--- src/rtl/nec_ir_transmitter.sv ---
// NEC infrared frame encoder: leader, 32 data bits, stop mark, or a repeat code.
// Drives a carrier-modulated LED output and also exposes the raw mark/space envelope.
module nec_ir_transmitter #(
  parameter int CLOCK_SPEED      = 50_000_000,
  parameter int CARRIER_HZ       = 38_000,
  parameter int CARRIER_DUTY_DIV = 3
) (
  input  logic        clkIN,
  input  logic        resetIN,
  input  logic        startIN,
  input  logic        repeatIN,
  input  logic [31:0] dataIN,
  output logic        busyOUT,
  output logic        doneOUT,
  output logic        envelopeOUT,
  output logic        txOUT,
  output logic [2:0]  dbgStateOUT
);

  localparam longint T_L = longint'(CLOCK_SPEED) * 9 / 16000;
  localparam int     T   = int'(T_L);
  localparam int     P   = CLOCK_SPEED / CARRIER_HZ;
  localparam int     PH  = P / CARRIER_DUTY_DIV;
  localparam int     DW  = $clog2(16 * T + 1);
  localparam int     CW  = (P > 1) ? $clog2(P) : 1;

  localparam logic [DW-1:0] D_LEAD   = DW'(16 * T - 1);
  localparam logic [DW-1:0] D_LSPACE = DW'(8 * T - 1);
  localparam logic [DW-1:0] D_RSPACE = DW'(4 * T - 1);
  localparam logic [DW-1:0] D_ONE    = DW'(T - 1);
  localparam logic [DW-1:0] D_THREE  = DW'(3 * T - 1);
  localparam logic [CW-1:0] C_LAST   = CW'(P - 1);
  localparam logic [CW-1:0] C_HIGH   = CW'(PH);
  localparam logic          TX_FIRST = (PH > 0);

  typedef enum logic [2:0] {
    S_IDLE       = 3'd0,
    S_LEAD_MARK  = 3'd1,
    S_LEAD_SPACE = 3'd2,
    S_BIT_MARK   = 3'd3,
    S_BIT_SPACE  = 3'd4,
    S_REP_SPACE  = 3'd5,
    S_STOP_MARK  = 3'd6
  } state_t;

  state_t        r_state;
  logic [DW-1:0] r_cnt;
  logic [CW-1:0] r_car;
  logic [4:0]    r_idx;
  logic [31:0]   r_data;
  logic          r_rep;
  logic          r_busy;
  logic          r_done;
  logic          r_env;
  logic          r_tx;

  logic          w_cnt_zero;
  logic          w_cur_bit;
  logic [CW-1:0] w_car_next;
  logic          w_car_high_next;

  assign w_cnt_zero      = (r_cnt == '0);
  // Bytes go out most-significant first, each byte LSB first.
  assign w_cur_bit       = r_data[{~r_idx[4:3], r_idx[2:0]}];
  assign w_car_next      = (r_car == C_LAST) ? '0 : r_car + CW'(1);
  assign w_car_high_next = (w_car_next < C_HIGH);

  always_ff @(posedge clkIN or posedge resetIN) begin
    if (resetIN) begin
      r_state <= S_IDLE;
      r_cnt   <= '0;
      r_car   <= '0;
      r_idx   <= '0;
      r_data  <= '0;
      r_rep   <= 1'b0;
      r_busy  <= 1'b0;
      r_done  <= 1'b0;
      r_env   <= 1'b0;
      r_tx    <= 1'b0;
    end else begin
      r_done <= 1'b0;
      case (r_state)
        S_IDLE: begin
          if (startIN || repeatIN) begin
            r_state <= S_LEAD_MARK;
            r_rep   <= !startIN;
            if (startIN) r_data <= dataIN;
            r_cnt   <= D_LEAD;
            r_busy  <= 1'b1;
            r_env   <= 1'b1;
            r_car   <= '0;
            r_tx    <= TX_FIRST;
          end
        end
        S_LEAD_MARK: begin
          if (w_cnt_zero) begin
            r_state <= r_rep ? S_REP_SPACE : S_LEAD_SPACE;
            r_cnt   <= r_rep ? D_RSPACE : D_LSPACE;
            r_env   <= 1'b0;
            r_tx    <= 1'b0;
          end else begin
            r_cnt <= r_cnt - DW'(1);
            r_car <= w_car_next;
            r_tx  <= w_car_high_next;
          end
        end
        S_LEAD_SPACE: begin
          if (w_cnt_zero) begin
            r_state <= S_BIT_MARK;
            r_idx   <= '0;
            r_cnt   <= D_ONE;
            r_env   <= 1'b1;
            r_car   <= '0;
            r_tx    <= TX_FIRST;
          end else begin
            r_cnt <= r_cnt - DW'(1);
          end
        end
        S_BIT_MARK: begin
          if (w_cnt_zero) begin
            r_state <= S_BIT_SPACE;
            r_cnt   <= w_cur_bit ? D_THREE : D_ONE;
            r_env   <= 1'b0;
            r_tx    <= 1'b0;
          end else begin
            r_cnt <= r_cnt - DW'(1);
            r_car <= w_car_next;
            r_tx  <= w_car_high_next;
          end
        end
        S_BIT_SPACE: begin
          if (w_cnt_zero) begin
            r_state <= (r_idx == 5'd31) ? S_STOP_MARK : S_BIT_MARK;
            r_idx   <= r_idx + 5'd1;
            r_cnt   <= D_ONE;
            r_env   <= 1'b1;
            r_car   <= '0;
            r_tx    <= TX_FIRST;
          end else begin
            r_cnt <= r_cnt - DW'(1);
          end
        end
        S_REP_SPACE: begin
          if (w_cnt_zero) begin
            r_state <= S_STOP_MARK;
            r_cnt   <= D_ONE;
            r_env   <= 1'b1;
            r_car   <= '0;
            r_tx    <= TX_FIRST;
          end else begin
            r_cnt <= r_cnt - DW'(1);
          end
        end
        S_STOP_MARK: begin
          if (w_cnt_zero) begin
            r_state <= S_IDLE;
            r_busy  <= 1'b0;
            r_env   <= 1'b0;
            r_tx    <= 1'b0;
            r_done  <= 1'b1;
          end else begin
            r_cnt <= r_cnt - DW'(1);
            r_car <= w_car_next;
            r_tx  <= w_car_high_next;
          end
        end
        default: r_state <= S_IDLE;
      endcase
    end
  end

  assign busyOUT     = r_busy;
  assign doneOUT     = r_done;
  assign envelopeOUT = r_env;
  assign txOUT       = r_tx;
  assign dbgStateOUT = r_state;

endmodule

--- config.mk ---
export PLATFORM = asap7
export DESIGN_NAME = nec_ir_transmitter
export DESIGN_NICKNAME = d
export VERILOG_FILES = /design/src/rtl/nec_ir_transmitter.sv
export SDC_FILE = /design/constraint.sdc
export NUM_CORES = 1
export LEC_CHECK = 0
export BUFFER_PORTS_ARGS = -buffer_cell BUFx4_ASAP7_75t_R
export CAP_MARGIN = 25
export CORE_AREA = 1.2 1.2 12.3 11.4
export CORNER = TC
export DETAILED_ROUTE_END_ITERATION = 6
export DIE_AREA = 0 0 13.5 12.6
export PLACE_DENSITY_LB_ADDON = 0.05
export SYNTH_ARGS = -nofsm -noshare
export SYNTH_HDL_FRONTEND = slang
export SYNTH_SLANG_ARGS = --single-unit
export TNS_END_PERCENT = 100
--- constraint.sdc ---
# times in ps, capacitances in fF
create_clock -name clkIN -period 513 [get_ports clkIN]
set_clock_uncertainty 5 [all_clocks]
set_input_delay 51.3 -clock clkIN [delete_from_list [all_inputs] [get_ports clkIN]]
set_output_delay 51.3 -clock clkIN [all_outputs]
set_load 2 [all_outputs]
==> insert_results.sql, run 1 <==
INSERT INTO impl_metrics (metric_group, metric, value, unit) VALUES
('outcome', 'outcome', 'finished, final reports clean', ''),
('sta', 'post-route-min-period', '395.5', 'ps'),
('pwr', 'power.static_leakage', '59.41', 'nW'),
('route', 'dr_wl_m4', '145', 'um'),
('synth', 'synth_comb_area_leader', 'compound AO/OA/AOI/OAI gates', ''),
('worst_hold_path', 'worst_hold_path_type', 'in2reg', ''),
('layout', 'finalNetCount', '652', ''),
('placed_design', 'place.detailed.hpwl', '974.3', 'um'),
('synth', 'post_synthesis_compound_gate_area_fraction', '26.61', '%'),
('setup_path', 'worst-r2r-setup-slack', '118', 'ps'),
('layout', 'area_added_between_synthesis_and_finish', '13.29', '%'),
('clock_tree', 'cts_inserted_buffers', '9', ''),
('global_routing', 'via_count_of_the_first_global_routing_pass', '4630', ''),
('setup_path', 'crit_path_max_incr_delay', '116', 'ps'),
('sta', 'fin_hold_ws', '9.656', 'ps'),
('placed_design', 'place_congestion', '0.5940', ''),
('global_routing', 'grt.total_usage', '9.521', '%'),
('setup_path', 'worstSetupPathDepth', '6', ''),
('setup_path', 'worst_ep_required_time', '553', 'ps'),
('synth', 'synthDistinctLibCells', '38', ''),
('die', 'initial_core_util', '63.78', '%'),
('clock_tree', 'post-cts-setup-buffer-count', '0', ''),
('sta', 'worst_slew_margin_rel', '30.92', '%'),
('setup_path', 'worst_setup_path_start_kind', 'flop', ''),
('sta', 'max_clock_freq', '2529', 'MHz'),
('setup_path', 'worst-path-max-fanout', '18', ''),
('route', 'detail_route.iter0.violations', '199', ''),
('die', 'num_io_pins', '43', ''),
('clock_tree', 'postCtsResizedCells', '0', ''),
('synth', 'synthXorXnorAreaFrac', '2.991', '%'),
('synth', 'yosys.area_share.simple', '23.10', '%'),
('die', 'die_width', '13.50', 'um'),
('route', 'route.layer.m2.wl', '476', 'um'),
('synth', 'synth_top_area_share', '40.51', '%'),
('layout', 'drive_above_1_share', '31.13', '%'),
('route', 'detail_route.wl_per_cell', '1.886', 'um'),
('synth', 'yosysWarnings', '1', ''),
('die', 'core_area', '110.1', 'um2'),
('clock_tree', 'worst_setup_hold_path_clk_slew', '24', 'ps'),
('worst_hold_path', 'number_of_instances_on_the_worst_hold_path', '2', ''),
('setup_path', 'worstPathCellList', 'NAND3x1 -> OAI22x1 -> AO21x1 -> AO21x1 -> NAND2x1 -> OA21x2', ''),
('setup_path', 'worstRegToRegCells', '6', ''),
('synth', 'synth-seq-area-share', '40.51', '%'),
('setup_path', 'cp_num_buf_inv', '0', ''),
('route', 'drc', '0', ''),
('setup_path', 'critical_path.top_delay_family', 'compound AO/OA/AOI/OAI gates', ''),
('synth', 'postSynthAreaPerCell', '0.1360', 'um2'),
('layout', 'post-route-cell-area', '79.52', 'um2'),
('sta', 'final_min_period_over_clock_period', '77.09', '%'),
('global_routing', 'grt_overflow', '0', ''),
('setup_path', 'r2r_end', 'r_cnt[17]$_DFFE_PP0P_', ''),
('layout', 'antennaDiodeCount', '0', ''),
('placed_design', 'placed_standard_cell_area', '77.80', 'um2'),
('synth', 'post_synthesis_register_bit_count', '75', ''),
('route', 'm3_wirelength', '659', 'um'),
('clock_tree', 'ctsHtreeMaxLevel', '3', ''),
('setup_path', 'cp_common_cell', 'AO21x1', ''),
('sta', 'rsz_0062_raised_after_global_routing', 'false', ''),
('setup_path', 'worstReg2RegStart', 'dbgStateOUT[2]$_DFFE_PP0P_', ''),
('clock_tree', 'cts.root.buffer_cell', 'BUFx4', ''),
('setup_path', 'cpMaxStageDelayCell', 'DFFASRHQNx1', ''),
('pwr', 'pwr_density_cell', '10150', 'nW/um2'),
('sta', 'final-hold-violation-count', '0', ''),
('synth', 'post_synth_instance_area', '70.19', 'um2'),
('clock_tree', 'postCtsHoldBufs', '0', ''),
('route', 'vias', '5080', ''),
('setup_path', 'timing_worst_setup_path_type', 'reg2reg', ''),
('route', 'wl', '1309', 'um'),
('placed_design', 'port_buffers', '42', ''),
('synth', 'yosysTopAreaCell', 'DFFASRHQNx1', ''),
('pwr', 'overall_power_after_layout', '0.8072', 'mW');
## per-layer routing
metal / vias up / part of all wire (%) / global-route usage, %
M3: 336 / 50 / 18.92
M6: 0 / 0 / 0
M2: 2782 / 36 / 22.60
M7: - / 0 / 0
M1: 1936 / - / -
M5: 0 / 2.1 / 2.519
M4: 26 / 11 / 2.648
## worst reg2reg max path, delay by kind of cell (launching register included)
family | cells | stage delay (ps)
compound gates | 4 | 181
flops | 1 | 116
simple gates | 2 | 76
## layout by cell type, fill, tap and decap left out, types with 2 or more instances in the layout
cell          n
AND2x2       18
AND3x1       14
AND4x1       12
AND5x1        4
AND5x2        2
AO21x1       53
AO221x1       3
AO32x1        5
AOI211x1      2
AOI21x1       8
AOI22x1       2
BUFx3         5
BUFx4        51
BUFx8         2
DFFASRHQNx1  75
INVx1        46
INVx3         2
NAND2x1      68
NAND3x1       2
NOR2x1       10
OA211x2      23
OA21x2       53
OA33x2        5
OAI21x1      13
OAI22x1       3
OR2x2        11
OR3x1        22
OR4x1         6
OR5x1         2
TIEHIx1      75
XNOR2x2      10
XOR2x2        2
## per-stage QoR
stage                     cells  utilization (%)
after floorplan             590                -
after global placement      679            70.69
after detailed placement    679            70.69
after CTS                   694            72.26
after global routing        694            72.26
final                       694            72.26
## worst min path at each step
stage | from | to | slack (ps)
6_report | dataIN[20] | r_data[20]$_DFFE_PP0P_ | 10
2_1_floorplan | r_cnt[18]$_DFFE_PP0P_ | r_cnt[18]$_DFFE_PP0P_ | 50
4_1_cts | dataIN[16] | r_data[16]$_DFFE_PP0P_ | 9
3_5_place_dp | r_cnt[18]$_DFFE_PP0P_ | r_cnt[18]$_DFFE_PP0P_ | 53
3_3_place_gp | r_cnt[18]$_DFFE_PP0P_ | r_cnt[18]$_DFFE_PP0P_ | 52
5_1_grt | dataIN[0] | r_data[0]$_DFFE_PP0P_ | 6
## logic make-up after synthesis
kind of cell,count (synthesis)
xor+xnor,13
simple gates,173
flops,75
compound gates,174
other cells,1
buf+inv,80
## cells in the mapped netlist
master	instances
AND4x1	12
AO22x1	1
OAI22x1	3
XNOR2x2	10
BUFx6f	3
BUFx2	27
OA33x2	5
AND5x1	4
OR3x1	22
OR4x1	6
OA211x2	23
TIEHIx1	1
AO221x1	3
AOI211x1	2
AO221x2	1
AOI21x1	8
AND5x2	2
AO211x2	1
NAND3x1	2
INVx1	47
AND3x1	14
AO33x2	1
XNOR2x1	1
DFFASRHQNx1	75
BUFx3	3
NOR2x1	10
AOI22x1	2
OR2x2	11
AND4x2	1
NOR2x2	1
OR5x1	2
AND2x2	18
NAND2x1	68
OA21x2	53
AO21x1	53
OAI21x1	13
AO32x1	5
XOR2x2	2
## power by group
| group | switching (mW) | total [mW] | internal [mW] |
|---|---|---|---|
| clock network | 0.0606 | 0.116 | 0.0554 |
| registers | 0.0613 | 0.300 | 0.238 |
| logic | 0.187 | 0.392 | 0.205 |
## flip-flops by register name, indices dropped and copies added (netlist names)
| register | flops |
|---|---|
| busyOUT | 1 |
| dbgStateOUT | 3 |
| doneOUT | 1 |
| envelopeOUT | 1 |
| r_car | 11 |
| r_cnt | 19 |
| r_data | 32 |
| r_idx | 5 |
| r_rep | 1 |
| txOUT | 1 |
## area by class of cell
| cell class | instances | area [um2] |
|---|---|---|
| Multi-Input combinational cell | 360 | 36.99 |
| Fill cell | 577 | 30.53 |
| Sequential cell | 75 | 28.43 |
| Timing Repair Buffer | 48 | 4.870 |
| Tie cell | 75 | 3.281 |
| Tap cell | 74 | 2.158 |
| Inverter | 47 | 2.070 |
| Clock buffer | 12 | 1.473 |
| Clock inverter | 3 | 0.2479 |
No activity file was read; power rests on OpenSTA's default activity.
==> run 2: changes to the inputs <==
- CORE_AREA: 1.2 1.2 12.3 11.4 -> 1.2 1.2 13.3 12.3
- DIE_AREA: 0 0 13.5 12.6 -> 0 0 14.5 13.5
- clock period: 513 -> 330 ps (I/O delays scaled with it)
==> insert_results.sql, run 2 (synthesis gave the netlist of run 1 again) <==
INSERT INTO impl_metrics (metric_group, metric, value, unit) VALUES
('global_routing', 'grt.total_usage', '9.665', '%'),
('setup_path', 'worstRegToRegCells', '7', ''),
('layout', 'fin_cells', '794', ''),
('sta', 'rsz_0062_raised_after_global_routing', 'true', ''),
('setup_path', 'setup.worst_path.end', 'r_data[4]$_DFFE_PP0P_', ''),
('outcome', 'outcome', 'finished, final reports clean', ''),
('die', 'die-area', '195.8', 'um2'),
('clock_tree', 'numClockSinks', '75', ''),
('sta', 'slew_violations', '0', ''),
('layout', 'layout_common_cells', 'DFFASRHQNx1 (75), TIEHIx1 (75), NAND2x1 (68)', ''),
('worst_hold_path', 'worst_hold_path_type', 'in2reg', ''),
('sta', 'setup_tns_after_final_layout', '0', 'ps'),
('setup_path', 'worst_setup_path_start_kind', 'flop', ''),
('placed_design', 'placed_standard_cell_area', '82.38', 'um2'),
('setup_path', 'crit_start', 'dbgStateOUT[0]$_DFFE_PP0P_', ''),
('layout', 'largest_regs', 'r_data x32, r_cnt x19, r_car x11', ''),
('setup_path', 'critical_path.endpoint_type', 'flop', ''),
('route', 'wl', '1555', 'um'),
('layout', 'area_added_between_synthesis_and_finish', '25.86', '%'),
('sta', 'worst_max_slew_pin_slew', '126.5', 'ps'),
('placed_design', 'placement.setup.worst_slack', '-1.764', 'ps'),
('die', 'die_h', '13.50', 'um'),
('layout', 'finalNetCount', '745', ''),
('route', 'antenna_violating_nets_post_route', '0', ''),
('pwr', 'ir_worst_vdd', '5481', 'uV'),
('global_routing', 'via_count_of_the_first_global_routing_pass', '5038', ''),
('setup_path', 'worst-path-max-fanout', '49', ''),
('die', 'core_area', '130.1', 'um2'),
('sta', 'postLayoutSetupSlackWorst', '0.7039', 'ps'),
('run', 'cap_viol_max_count', '0', ''),
('die', 'num_io_pins', '43', ''),
('placed_design', 'placed_cells_incl_taps', '732', ''),
('pwr', 'pwr_density_cell', '15610', 'nW/um2'),
('sta', 'final_min_period_over_clock_period', '99.79', '%'),
('sta', 'post-route-min-period', '329.3', 'ps'),
('global_routing', 'grt_overflow', '0', ''),
('setup_path', 'worst-r2r-setup-slack', '0.7', 'ps'),
('clock_tree', 'cts_tree', 'built', ''),
('die', 'die_width', '14.50', 'um'),
('layout', 'antennaDiodeCount', '0', ''),
('clock_tree', 'ctsHtreeMaxLevel', '3', ''),
('setup_path', 'timing_worst_setup_path_type', 'reg2reg', ''),
('global_routing', 'grt_pass1_wl', '2464', 'um'),
('die', 'initial_core_util', '53.97', '%'),
('setup_path', 'r2r_end', 'r_data[4]$_DFFE_PP0P_', ''),
('clock_tree', 'clk_latency', '64', 'ps'),
('sta', 'fin_hold_ws', '8.012', 'ps'),
('sta', 'max_clock_freq', '3037', 'MHz'),
('layout', 'drive_above_1_share', '40.48', '%'),
('setup_path', 'cp.arrival', '371', 'ps'),
('sta', 'final-hold-violation-count', '0', ''),
('setup_path', 'worstReg2RegStart', 'dbgStateOUT[0]$_DFFE_PP0P_', ''),
('route', 'post_drt_via_cell_ratio', '7.118', ''),
('placed_design', 'port_buffers', '42', ''),
('route', 'drtPass1Iterations', '4', ''),
('global_routing', 'grt_max_degree', '50', ''),
('pwr', 'power.static_leakage', '73.19', 'nW'),
('clock_tree', 'cts_inserted_buffers', '9', ''),
('clock_tree', 'worst_setup_hold_path_clk_slew', '23', 'ps'),
('sta', 'worst_slew_margin_rel', '60.47', '%'),
('layout', 'post-route-cell-area', '88.34', 'um2'),
('setup_path', 'worst_ep_required_time', '372', 'ps'),
('clock_tree', 'max-clock-path-buffers', '2', ''),
('route', 'vias', '5652', ''),
('route', 'detail_route.iter0.violations', '118', ''),
('placed_design', 'place.detailed.hpwl', '1094', 'um'),
('sta', 'timing.final.setup_violations', '0', ''),
('placed_design', 'place_congestion', '0.5825', ''),
('route', 'drc', '0', ''),
('route', 'detail_route.wl_per_cell', '1.958', 'um'),
('layout', 'largest_reg_flops', '32', ''),
('die', 'num_rows', '40', ''),
('layout', 'max_flop_register', 'r_data', ''),
('clock_tree', 'cts.root.buffer_cell', 'BUFx4', '');
-- run 2: worst max-delay path, cell delays in order, from the launching register on --
cell	delay, ps
DFFASRHQNx1	86
BUFx3	34
AND3x1	33
BUFx6f	31
NAND2x1	16
BUFx10	32
NAND2x1	23
OA21x2	24
-- run 2: timing repair --
item	4_1_cts	5_1_grt
cloned	2	1
setup buffers	2	8
pin swaps	1	4
resized for setup	1	5
hold buffers	33	0
hold endpoints to repair	58	0
endpoints found under the setup margin	9	51
-- run 2: per-layer routing --
layer	global-route usage (%)	wire, um
M2	22.59	593
M3	19.76	784
M4	2.174	145
M5	2.673	32
M6	0	0
M7	0	0
-- run 2: area by class of cell --
type	count	area (um2)
Tie cell	75	3.281
Tap cell	80	2.333
Fill cell	693	41.71
Clock buffer	16	1.895
Inverter	47	2.070
Timing Repair Buffer	138	12.73
Multi-Input combinational cell	363	37.60
Sequential cell	75	28.43
-- run 2: worst min-delay path by stage --
stage	startpoint	to	slack [ps]	cells past startpoint
after CTS	dataIN[9]	r_data[9]$_DFFE_PP0P_	6	3
after floorplan	dataIN[0]	r_data[0]$_DFFE_PP0P_	39	1
final	dataIN[17]	r_data[17]$_DFFE_PP0P_	8	3
after detailed placement	r_car[10]$_DFFE_PP0P_	r_car[10]$_DFFE_PP0P_	60	1
after global placement	r_car[10]$_DFFE_PP0P_	r_car[10]$_DFFE_PP0P_	59	1
after global routing	dataIN[17]	r_data[17]$_DFFE_PP0P_	4	3
-- run 2: through the flow --
stage	util, %	power, mW
after floorplan	-	1.019
after global placement	63.34	1.135
after detailed placement	63.34	1.146
after CTS	67.02	1.349
after global routing	67.93	1.421
final	67.93	1.379
-- run 2: power by group --
group	switching [mW]	leakage (nW)	internal [mW]	total, mW
Sequential	0.0599	13.2	0.370	0.430
Clock	0.0919	2.37	0.103	0.195
Combinational	0.360	57.6	0.394	0.754
